--- src/rtl/frame_dark_inv.sv ---
// Per-frame adaptive colour inversion for the pixel path.
// Bright-pixel statistics from each frame decide, with hysteresis, whether the next frame is inverted.
module frame_dark_inv #(
   parameter int unsigned CH      = 3,
   parameter int unsigned DW      = 8,
   parameter int unsigned CNT_W   = 22,
   parameter int unsigned PIX_THR = 384,
   parameter int unsigned ON_NUM  = 5,
   parameter int unsigned OFF_NUM = 3
) (
   input  logic             clk_i,
   input  logic             rst_i,
   input  logic [1:0]       mode_i,
   input  logic [CH-1:0]    mask_i,
   input  logic             vs_i,
   input  logic             hs_i,
   input  logic             de_i,
   input  logic [CH*DW-1:0] data_i,
   output logic             vs_o,
   output logic             hs_o,
   output logic             de_o,
   output logic [CH*DW-1:0] data_o,
   output logic             inv_o,
   output logic             frame_o
);

   localparam int unsigned PW    = CH * DW;
   localparam int unsigned LW    = DW + 2;
   localparam int unsigned DEC_W = CNT_W + 4;

   logic             vs_d;
   logic [CNT_W-1:0] total_cnt;
   logic [CNT_W-1:0] bright_cnt;
   logic             inv_state;

   logic [PW-1:0]    data_s1;
   logic             vs_s1;
   logic             hs_s1;
   logic             de_s1;
   logic [CH-1:0]    inv_mask_s1;

   logic [LW-1:0]    luma_c;
   logic             bright_c;
   logic             frame_end_c;
   logic             eff_c;
   logic [DEC_W-1:0] bright_x8_c;
   logic [DEC_W-1:0] on_lim_c;
   logic [DEC_W-1:0] off_lim_c;
   logic [PW-1:0]    inv_bits_c;

   // Pixel luma and frame-end detection
   always_comb begin
      luma_c = '0;
      for (int unsigned c = 0; c < CH; c++) begin
         luma_c = luma_c + LW'(data_i[c*DW +: DW]);
      end
      bright_c    = (luma_c >= LW'(PIX_THR));
      frame_end_c = vs_i & ~vs_d;
   end

   // Fraction thresholds scaled by 8 so no division is needed
   always_comb begin
      bright_x8_c = DEC_W'({bright_cnt, 3'b000});
      on_lim_c    = DEC_W'(total_cnt) * DEC_W'(ON_NUM);
      off_lim_c   = DEC_W'(total_cnt) * DEC_W'(OFF_NUM);
   end

   always_comb begin
      eff_c = 1'b0;
      case (mode_i)
         2'b00:   eff_c = 1'b0;
         2'b01:   eff_c = 1'b1;
         2'b10:   eff_c = inv_state;
         default: eff_c = ~inv_state;
      endcase
   end

   always_comb begin
      inv_bits_c = '0;
      for (int unsigned c = 0; c < CH; c++) begin
         inv_bits_c[c*DW +: DW] = {DW{inv_mask_s1[c]}};
      end
   end

   // Frame statistics and hysteresis decision.
   // vs_d keeps tracking vs_i during reset so a vs held high through reset is not seen as an edge.
   always_ff @(posedge clk_i) begin
      if (rst_i) begin
         vs_d       <= vs_i;
         total_cnt  <= '0;
         bright_cnt <= '0;
         inv_state  <= 1'b0;
         frame_o    <= 1'b0;
      end else begin
         vs_d    <= vs_i;
         frame_o <= frame_end_c;
         if (frame_end_c) begin
            total_cnt  <= CNT_W'(de_i);
            bright_cnt <= CNT_W'(de_i & bright_c);
            if (total_cnt != '0) begin
               if (!inv_state && (bright_x8_c >= on_lim_c)) begin
                  inv_state <= 1'b1;
               end else if (inv_state && (bright_x8_c < off_lim_c)) begin
                  inv_state <= 1'b0;
               end
            end
         end else begin
            if (de_i && (total_cnt != '1)) begin
               total_cnt <= total_cnt + CNT_W'(1);
            end
            if (de_i && bright_c && (bright_cnt != '1)) begin
               bright_cnt <= bright_cnt + CNT_W'(1);
            end
         end
      end
   end

   assign inv_o = inv_state;

   // Two-stage data/sync pipeline
   always_ff @(posedge clk_i) begin
      if (rst_i) begin
         data_s1     <= '0;
         vs_s1       <= 1'b0;
         hs_s1       <= 1'b0;
         de_s1       <= 1'b0;
         inv_mask_s1 <= '0;
         data_o      <= '0;
         vs_o        <= 1'b0;
         hs_o        <= 1'b0;
         de_o        <= 1'b0;
      end else begin
         data_s1     <= data_i;
         vs_s1       <= vs_i;
         hs_s1       <= hs_i;
         de_s1       <= de_i;
         inv_mask_s1 <= {CH{eff_c}} & mask_i;
         data_o      <= data_s1 ^ inv_bits_c;
         vs_o        <= vs_s1;
         hs_o        <= hs_s1;
         de_o        <= de_s1;
      end
   end

endmodule

--- config.mk ---
export PLATFORM = ihp-sg13g2
export DESIGN_NAME = frame_dark_inv
export DESIGN_NICKNAME = d
export VERILOG_FILES = /design/src/rtl/frame_dark_inv.sv
export SDC_FILE = /design/constraint.sdc
export NUM_CORES = 1
export LEC_CHECK = 0
export BUFFER_PORTS_ARGS = -buffer_cell sg13g2_buf_2
export CORE_ASPECT_RATIO = 1.5
export CORE_MARGIN = 24
export CORE_UTILIZATION = 60
export CTS_BUF_LIST = sg13g2_buf_8
export CTS_CLUSTER_SIZE = 5
export DETAILED_ROUTE_END_ITERATION = 10
export PLACE_DENSITY = 0.76
export SLEW_MARGIN = 20
export SYNTH_ARGS = -nofsm -noshare
export SYNTH_HDL_FRONTEND = slang
export SYNTH_SLANG_ARGS = --single-unit
--- constraint.sdc ---
create_clock -name clk_i -period 2.83 [get_ports clk_i]
set_input_delay 0.566 -clock clk_i [delete_from_list [all_inputs] [get_ports clk_i]]
set_output_delay 0.566 -clock clk_i [all_outputs]
set_load 0.02 [all_outputs]
==> results.ini, run 1 <==
[outcome]
outcome = finished, violations left
violations = fanout limit

[global_route]
grt_pass1_vias = 8191
grt_first_pass_wirelength_microns = 53500
grt_max_degree = 17
grt_util_all_layers = 0.0997
overflow = 0
antenna_found_initial = 1

[route]
drt-total-wl_microns = 34100
drc_errors = 0
via_per_inst = 6.30
dr.pass1.iters = 5
drt-initial-drc-count = 913
final_antenna_net_count = 0
metal2_length_microns = 18600
vias = 8886
wl_metal3_microns = 12800
top_layer = Metal4
wl_metal4_microns = 2700
wl_per_cell_microns = 24.2

[worst_hold_path]
hold_class = reg -> reg
worstHoldStart = vs_s1$_SDFF_PP0_

[yosys]
netlist.area_leader.share = 0.308
synth_cells = 1230
synth_top_area_cell = dfrbpq_1
syn_area_sq_mm = 0.0165
synth.ff_latch_count = 104
synth.distinct_cells = 40
synth_most_common_cell = nor2_1
synth_top_cells_by_area = dfrbpq_1 31%, xnor2_1 9.0%, nor2_1 6.0%, o21ai_1 6.0%, nand2_1 4.2%
synth_warnings = 1
synth_common_cells = 137 x nor2_1, 109 x o21ai_1, 104 x dfrbpq_1
ys.flop_type = dfrbpq_1
syn_area_per_cell_sq_um = 13.4
synth_seq_area_share = 0.308

[die]
die_w_microns = 184
die_h_microns = 251
n_tap_cell = 0
core_sq_mm = 0.0271
io_pins = 63
fp.dieArea_sq_mm = 0.0461
rows = 53
initial_core_util = 0.609

[setup_path]
cp.required_ns = 2.93
path_depth = 15
cp_common_cell = buf_1
critPathArrivalTime_ns = 2.63
path_cells = buf_1, nand2_1, nor2_2, a221oi_1, nor4_2, buf_1, buf_1, or4_1, nand4_1, nor4_1, nor4_1, nor3_1, a21o_1, a21o_1, a221oi_1
reg2reg_slack_ns = 0.31
cp_top_family = simple AND/OR/NAND/NOR gates
slowest_delay_ns = 0.30
crit_end = inv_o$_SDFFE_PP0P_
reg2reg_from = total_cnt[7]$_SDFFE_PP0P_
criticalPathCategory = reg -> reg
end_kind = register
reg2regPathDepth = 15
r2r_end = inv_o$_SDFFE_PP0P_
critPathSlowestCell = nor4_2
critPathLaunchType = register
critical_path_buf_inv_count = 3
worst-path-max-fanout = 8
cp-startpoint = total_cnt[7]$_SDFFE_PP0P_

[place]
dp_hpwl_microns = 27800
gp_congestion = 0.561
port_buffers = 62

[timing]
drv_fanout = 1
max_freq_ghz = 0.397
fin_crit_sh = 0.891
slew_viol_final = 0
setup_viol = 0
hold_viol_final = 0
tns_ns = 0
slew_headroom = 0.813
worst_pin_slew_ns = 0.468
fin_crit_ns = 2.52
fin_hold_ws_ns = 0.258
skew_ns = 0.00671
rsz0062_at_grt = no

[clock_tree]
htree_levels = 4
cts_buffers = 17
root_buffer = buf_8
cts.repair.resized = 0
cts_tree = built
cts.sinks = 104
clk_latency_ns = 0.24
postCtsSetupRepairBufs = 0
path_clk_slew_ns = 0.04
ctsHoldBuffers = 0
clk_path_buf_depth = 2

[finish]
syn2layout_area_growth_pct = 6.90
fin_nets = 1438
diodes = 0
final_layout_size_suffix_gt1_frac = 0.0730

[power_and_ir_drop]
irDropWorstVdd_mv = 3.10
p_per_area_mw_per_mm2 = 177
p_leak_uw = 0.648

[run]
cap_violations = 0

-- report_power, final --
part           internal, uW  total [uW]  switching (uW)
Sequential             2040        2060            17.8
Clock                   447         838             390
Combinational          92.2         234             142
Total                  2580        3130             550
-- layout by cell type (no fill, tap or decap), types with 3 or more instances in the layout --
| master | count |
|---|---|
| inv_1 | 51 |
| a221oi_1 | 27 |
| o21ai_1 | 109 |
| nor2_1 | 137 |
| buf_8 | 17 |
| a22oi_1 | 27 |
| and4_1 | 3 |
| mux2_1 | 6 |
| dfrbpq_1 | 104 |
| nand2b_1 | 25 |
| or2_1 | 32 |
| and3_1 | 16 |
| and2_1 | 35 |
| nor4_2 | 4 |
| buf_2 | 67 |
| xor2_1 | 18 |
| a21o_1 | 28 |
| or4_1 | 12 |
| tiehi | 104 |
| nor2b_1 | 49 |
| nand4_1 | 23 |
| nand2_1 | 96 |
| nor3_1 | 37 |
| a21oi_2 | 3 |
| buf_1 | 101 |
| or3_1 | 22 |
| xnor2_1 | 103 |
| nand3_1 | 38 |
| nand3b_1 | 10 |
| nor3_2 | 3 |
| nor4_1 | 20 |
| a21oi_1 | 74 |
-- kinds of logic (layout without fill, tap and decap cells) --
group	count (synthesis)	after routing	synth area share
AO/OA/AOI/OAI	269	269	0.167
XOR/XNOR	121	121	0.106
buffers and inverters	161	238	0.0994
flip-flops	104	104	0.308
multiplexers	6	6	0.00659
other	1	104	0.000439
AND/OR/NAND/NOR	568	568	0.312
-- how the worst min path moves through the flow --
stage | end | slack [ns] | depth (start not counted)
after CTS | de_o$_SDFF_PP0_ | 0.26 | 1
after detailed placement | de_o$_SDFF_PP0_ | 0.25 | 1
final | vs_o$_SDFF_PP0_ | 0.26 | 1
after floorplan | frame_o$_SDFF_PP0_ | 0.24 | 1
after global placement | de_o$_SDFF_PP0_ | 0.25 | 1
after global routing | de_o$_SDFF_PP0_ | 0.27 | 1
-- final cells by class --
cell class / count / area, sq um
Clock inverter: 8 / 43.5
Sequential cell: 104 / 5090
Fill cell: 1509 / 9450
Inverter: 45 / 249
Tie cell: 104 / 755
Clock buffer: 17 / 401
Multi-Input combinational cell: 964 / 9780
Timing Repair Buffer: 168 / 1340
-- routing by layer --
| metal | up-vias | track usage |
|---|---|---|
| Metal4 | 0 | 0.00187 |
| Metal1 | 4522 | - |
| Metal5 | - | 0 |
| Metal2 | 3979 | 0.290 |
| Metal3 | 385 | 0.127 |
-- sequential cells by signal (all words and copies together) (netlist names) --
| signal | count |
|---|---|
| bright_cnt | 22 |
| data_o | 24 |
| data_s1 | 24 |
| de_o | 1 |
| de_s1 | 1 |
| frame_o | 1 |
| hs_o | 1 |
| hs_s1 | 1 |
| inv_mask_s1 | 3 |
| inv_o | 1 |
| total_cnt | 22 |
| vs_d | 1 |
| vs_o | 1 |
| vs_s1 | 1 |
-- metrics by stage --
stage                     worst slack, ns  std cells  area, sq um  power [uW]   util
final                               0.309       1410        17700        3130  0.651
after global routing                0.153       1410        17700        3250  0.651
after CTS                           0.353       1410        17700        3160  0.651
after detailed placement            0.268       1385        17200        2310  0.635
after global placement              0.370       1385        17200        2310  0.635
after floorplan                     0.653       1333        17300        2230      -
Note: power is estimated with default switching activity, not from simulation.
==> inputs of run 2 (changes only) <==
--- a/config.mk
+++ b/config.mk
@@ -7,12 +7,11 @@
 export LEC_CHECK = 0
 export BUFFER_PORTS_ARGS = -buffer_cell sg13g2_buf_2
 export CORE_ASPECT_RATIO = 1.5
-export CORE_MARGIN = 24
-export CORE_UTILIZATION = 60
+export CORE_UTILIZATION = 40
 export CTS_BUF_LIST = sg13g2_buf_8
 export CTS_CLUSTER_SIZE = 5
 export DETAILED_ROUTE_END_ITERATION = 10
-export PLACE_DENSITY = 0.76
+export PLACE_DENSITY = 0.53
 export SLEW_MARGIN = 20
 export SYNTH_ARGS = -nofsm -noshare
 export SYNTH_HDL_FRONTEND = slang
==> run 2 against run 1 <==
The run still ends with fanout limit unresolved. Utilization fell by 21 points. Critical path depth did not move. Sequential share of layout area fell by 0.22 points. Combinational power barely moved. Cell count rose by 1.1%. Sequential cell count did not move. Via count fell by 0.61%. Worst hold slack barely moved. Clock skew barely moved. Sequential power barely moved. Clock power rose by 1%. Count of clock-buffer cells in the layout did not move. Critical path type unchanged. Highest routed layer is now Metal5.
==> results.ini, run 2 (synthesis gave the netlist of run 1 again) <==
[outcome]
outcome = finished, violations left
violations = fanout limit

[clock_tree]
cts_tree = built
cts.sinks = 104  ; unchanged
ctsHoldBuffers = 0  ; unchanged
root_buffer = buf_8
clk_path_buf_depth = 2  ; unchanged
htree_levels = 4  ; unchanged
clk_latency_ns = 0.24  ; about the same
cts_buffers = 17  ; unchanged
path_clk_slew_ns = 0.04  ; about the same

[timing]
fin_crit_sh = 0.915  ; +0.0237
slew_headroom = 0.836  ; +0.0225
fin_hold_ws_ns = 0.258  ; -0.000478 ns
rsz0062_at_grt = no
max_freq_ghz = 0.386  ; -2.6%
setup_viol = 0  ; unchanged
hold_viol_final = 0  ; unchanged
tns_ns = 0  ; unchanged
worst_pin_slew_ns = 0.412  ; -0.0563 ns
fin_crit_ns = 2.59  ; +0.0671 ns
skew_ns = 0.00697  ; +0.000263 ns
slew_viol_final = 0  ; unchanged
finalWorstSetupSlack_ns = 0.242  ; -0.0671 ns
drv_fanout = 1  ; unchanged

[route]
drt-initial-drc-count = 675  ; -26%
final_antenna_net_count = 0  ; unchanged
drc_errors = 0  ; unchanged
dr.pass1.iters = 5  ; unchanged
wl_per_cell_microns = 26.0  ; +7.3%
via_per_inst = 6.20  ; -1.7%
drt-total-wl_microns = 37000  ; +8.4%
vias = 8832  ; -0.61%

[power_and_ir_drop]
irDropWorstVdd_mv = 2.79  ; -10%
power.share.sequential = 0.657  ; about the same
p_per_area_mw_per_mm2 = 176  ; -0.63%
p_clk_frac = 0.269  ; +0.002
swShare = 0.177  ; +0.00122
p_leak_uw = 1.47  ; +130%
internal_power_uw = 2580  ; about the same
p_switching_uw = 555  ; +0.87%
p_comb_frac = 0.074  ; about the same

[setup_path]
reg2regPathDepth = 15  ; unchanged
cp.required_ns = 2.92  ; about the same
worst-path-max-fanout = 8  ; unchanged
slowest_delay_ns = 0.27  ; -0.03 ns
critPathSlowestCell = or4_1
reg2reg_slack_ns = 0.24  ; -0.07 ns
r2r_end = inv_o$_SDFFE_PP0P_
critPathArrivalTime_ns = 2.68  ; +0.05 ns
reg2reg_from = total_cnt[8]$_SDFFE_PP0P_
path_cells = buf_8, buf_1, inv_1, buf_2, a21oi_1, a22oi_1, and3_2, or4_1, and3_2, a21o_1, a221oi_1, nor4_1, or4_1, a21o_1, a221oi_1
critical_path_buf_inv_count = 4  ; +1
end_kind = register
critPathLaunchType = register
cp_top_family = simple AND/OR/NAND/NOR gates
criticalPathCategory = reg -> reg

[worst_hold_path]
min_to = hs_o$_SDFF_PP0_
min_path_cells = 1  ; unchanged
hold_class = reg -> reg
worstHoldStart = hs_s1$_SDFF_PP0_

[finish]
syn2layout_area_growth_pct = 7.75
post-route-util = 0.438  ; -0.214
final_layout_size_suffix_gt1_frac = 0.0751  ; +0.00204
layout_commonest_cell = nor2_1
fin_nets = 1453  ; +1.0%
final_cell_area_sq_mm = 0.0178  ; +0.80%
diodes = 0  ; unchanged
layout_common_cells = 137 x nor2_1, 113 x buf_1, 109 x o21ai_1
fillers = 2655  ; +76%
top_regs = data_o x24, data_s1 x24

[place]
dp_hpwl_microns = 30200  ; +8.7%
place_area_sq_mm = 0.0173  ; +0.63%
gp_congestion = 0.454  ; -19%
dpl_worst_slack_ns = 0.152  ; -0.116 ns
port_buffers = 62  ; unchanged

[die]
rows = 65  ; +23%
initial_core_util = 0.406  ; -0.203
die_w_microns = 201  ; +9.5%
core_sq_mm = 0.0407  ; +50%
fp.dieArea_sq_mm = 0.0571  ; +24%
n_tap_cell = 0  ; unchanged
die_h_microns = 284  ; +13%
io_pins = 63  ; unchanged

[global_route]
antenna_found_initial = 0  ; -1
overflow = 0  ; unchanged
grt_util_all_layers = 0.0872  ; -0.0125
grt_pass1_vias = 8500  ; +3.8%
grt_max_degree = 17  ; unchanged
grt_first_pass_wirelength_microns = 56900  ; +6.4%

[run]
cap_violations = 0  ; unchanged

==> run 2: cell type report <==
type	instances	area, sq um	area share
inverter	45	249	0.0140
clock inverter	8	43.5	0.00245
clock buffer	17	401	0.0225
multi-input combinational	964	9780	0.549
timing repair buffer	183	1480	0.0832
tie	104	755	0.0424
sequential	104	5100	0.286
==> run 2: worst max-delay path by stage <==
| stage | from | to | slack (ns) | depth (start not counted) |
|---|---|---|---|---|
| floorplan | data_i[8] | bright_cnt[14]$_SDFFE_PP0P_ | 0.65 | 14 |
| global placement | total_cnt[7]$_SDFFE_PP0P_ | inv_o$_SDFFE_PP0P_ | 0.34 | 14 |
| detailed placement | total_cnt[8]$_SDFFE_PP0P_ | inv_o$_SDFFE_PP0P_ | 0.15 | 15 |
| CTS | total_cnt[8]$_SDFFE_PP0P_ | inv_o$_SDFFE_PP0P_ | 0.12 | 15 |
| global route | total_cnt[8]$_SDFFE_PP0P_ | inv_o$_SDFFE_PP0P_ | 0.03 | 15 |
| finish | total_cnt[8]$_SDFFE_PP0P_ | inv_o$_SDFFE_PP0P_ | 0.24 | 15 |
==> run 2: what timing repair did <==
action | CTS | global route
setup endpoints to repair | 0 | 1
setup buffers | 0 | 3
resized for setup | 0 | 1
==> run 2: stage by stage <==
step	total power (uW)	std cells
floorplan	2230	1333
global placement	2310	1396
detailed placement	2320	1397
CTS	3180	1422
global route	3270	1425
finish	3140	1425
==> run 2: routing by layer <==
metal | global-route usage | routed length, microns
Metal5 | 0 | 32
Metal2 | 0.244 | 21100
Metal3 | 0.113 | 13700
Metal4 | 0.00463 | 2130
==> run 2: power groups by stage <==
stage	Sequential, uW	Clock [uW]	Combinational, uW
6_report	2060	846	232
3_5_place_dp	2080	0	234
3_3_place_gp	2080	0	233
4_1_cts	2060	881	235
2_1_floorplan	2090	0	145
5_1_grt	2060	943	262
==> inputs of run 3 (changes only) <==
--- a/config.mk
+++ b/config.mk
@@ -7,11 +7,12 @@
 export LEC_CHECK = 0
 export BUFFER_PORTS_ARGS = -buffer_cell sg13g2_buf_2
 export CORE_ASPECT_RATIO = 1.5
-export CORE_UTILIZATION = 40
+export CORE_UTILIZATION = 50
 export CTS_BUF_LIST = sg13g2_buf_8
 export CTS_CLUSTER_SIZE = 5
 export DETAILED_ROUTE_END_ITERATION = 10
-export PLACE_DENSITY = 0.53
+export GPL_ROUTABILITY_DRIVEN = 0
+export PLACE_DENSITY = 0.64
 export SLEW_MARGIN = 20
 export SYNTH_ARGS = -nofsm -noshare
 export SYNTH_HDL_FRONTEND = slang
==> run 3 against run 2 <==
Worst hold slack better by 0.0011 ns. Utilization grew 11 points. Sequential share of layout area up 0.17 points. Highest routed layer unchanged. Count of clock-buffer cells in the layout stayed put. Global-route usage is 1.3 points higher. Routed wire length fell by 5.4%. Combinational power about the same. First-iteration DRC count increased by 7.7%. Final area fell by 0.61%. Sequential power is essentially flat. Cell count down 0.77%. Clock power rose by 0.6%. The run still ends with fanout limit unresolved.
==> results.ini, run 3 (synthesis gave the netlist of run 1 again) <==
[setup_path]
critPathLaunchType = register
cp.required_ns = 2.93  ; about the same
end_kind = register
worst-path-max-fanout = 8  ; unchanged
reg2reg_from = total_cnt[7]$_SDFFE_PP0P_
criticalPathCategory = reg -> reg
critPathArrivalTime_ns = 2.63  ; -0.05 ns
cp-startpoint = total_cnt[7]$_SDFFE_PP0P_

[timing]
fin_crit_sh = 0.894  ; -0.0207
tns_ns = 0  ; unchanged
slew_viol_final = 0  ; unchanged
max_freq_ghz = 0.395  ; +2.3%
rsz0062_at_grt = no
hold_viol_final = 0  ; unchanged
worst_pin_slew_ns = 0.552  ; +0.140 ns
skew_ns = 0.00993  ; +0.00296 ns
fin_crit_ns = 2.53  ; -0.0586 ns
slew_headroom = 0.780  ; -0.0558
setup_viol = 0  ; unchanged
fin_hold_ws_ns = 0.259  ; +0.00105 ns
drv_fanout = 1  ; unchanged
finalWorstSetupSlack_ns = 0.300  ; +0.0586 ns

[place]
port_buffers = 62  ; unchanged
dpl_worst_slack_ns = 0.339  ; +0.187 ns
place_area_sq_mm = 0.0173  ; -0.44%
dp_hpwl_microns = 28600  ; -5.4%

[route]
via_per_inst = 6.29  ; +1.5%
final_antenna_net_count = 0  ; unchanged
drt-initial-drc-count = 727  ; +7.7%
drt-total-wl_microns = 35000  ; -5.4%
drc_errors = 0  ; unchanged
dr.pass1.iters = 5  ; unchanged
wl_per_cell_microns = 24.7  ; -4.7%
vias = 8891  ; +0.67%

[clock_tree]
htree_levels = 4  ; unchanged
clk_latency_ns = 0.24  ; about the same
clk_path_buf_depth = 2  ; unchanged
cts.sinks = 104  ; unchanged
ctsHoldBuffers = 0  ; unchanged
cts_buffers = 17  ; unchanged
path_clk_slew_ns = 0.04  ; about the same
cts_tree = built
root_buffer = buf_8
cts.repair.resized = 0  ; unchanged
postCtsSetupRepairBufs = 0  ; unchanged

[die]
rows = 58  ; -11%
die_w_microns = 183  ; -8.7%
initial_core_util = 0.510  ; +0.104
io_pins = 63  ; unchanged
fp.dieArea_sq_mm = 0.0473  ; -17%
die_h_microns = 258  ; -9.3%
core_sq_mm = 0.0324  ; -20%
n_tap_cell = 0  ; unchanged

[run]
cap_violations = 0  ; unchanged

[outcome]
violations = fanout limit
outcome = finished, violations left

[global_route]
antenna_found_initial = 0  ; unchanged
grt_max_degree = 17  ; unchanged
grt_pass1_vias = 8244  ; -3.0%
grt_util_all_layers = 0.100  ; +0.0129
grt_first_pass_wirelength_microns = 54500  ; -4.1%
overflow = 0  ; unchanged

[finish]
final_layout_size_suffix_gt1_frac = 0.0743  ; -0.000830
fin_nets = 1442  ; -0.76%
layout_commonest_cell = nor2_1
layout_common_cells = 137 x nor2_1, 109 x o21ai_1, 104 x dfrbpq_1, 104 x tiehi
final_cell_area_sq_mm = 0.0177  ; -0.61%
diodes = 0  ; unchanged
syn2layout_area_growth_pct = 7.09
top_regs = data_o x24, data_s1 x24

[worst_hold_path]
worstHoldStart = vs_s1$_SDFF_PP0_
hold_class = reg -> reg

[power_and_ir_drop]
irDropWorstVdd_mv = 2.11  ; -24%
p_per_area_mw_per_mm2 = 178  ; +0.87%
p_leak_uw = 0.971  ; -34%
power_uw = 3150  ; +0.25%

[run 3: critical path, stage by stage, from the launching register on]
cell and delay, ns:
dfrbpq_1 0.27, buf_1 0.19, nor2_1 0.07, nor3_2 0.12
a221oi_1 0.13, nor4_2 0.37, buf_1 0.22, or4_1 0.12
nand4_1 0.20, or3_1 0.19, a21oi_1 0.07, nor4_1 0.07
a21o_1 0.13, a21o_1 0.12, a221oi_1 0.13
[run 3: stage by stage]
stage          utilization  cells
6_report             0.546   1414
5_1_grt              0.546   1414
3_3_place_gp         0.532   1389
3_5_place_dp         0.532   1389
4_1_cts              0.546   1414
2_1_floorplan            -   1333
[run 3: final timing paths]
check                        to  slack, ns  depth (start not counted)
max          inv_o$_SDFFE_PP0P_       0.30                         14
min             vs_o$_SDFF_PP0_       0.26                          1
max reg2reg  inv_o$_SDFFE_PP0P_       0.30                         14
min reg2reg     vs_o$_SDFF_PP0_       0.26                          1
[run 3: per-layer routing]
layer / share of wire / wire length [microns] / up-vias / global-route usage
Metal3: 0.37 / 13000 / 312 / 0.128
Metal1: - / - / 4528 / -
Metal5: 0.00051 / 18 / - / 0
Metal4: 0.058 / 2030 / 2 / 0.00400
Metal2: 0.57 / 19900 / 4049 / 0.287
[run 3: power by group]
group / internal, uW / total [uW] / switching (uW)
Combinational: 92.9 / 234 / 141
Sequential: 2040 / 2060 / 18.6
Clock: 448 / 851 / 402
Total: 2580 / 3150 / 562
[run 3: layout make-up]
cell class / instances / area [sq um]
Clock inverter: 8 / 43.5
Multi-Input combinational cell: 964 / 9780
Clock buffer: 17 / 401
Tie cell: 104 / 755
Timing Repair Buffer: 172 / 1370
Fill cell: 1956 / 14700
Sequential cell: 104 / 5090
Inverter: 45 / 249
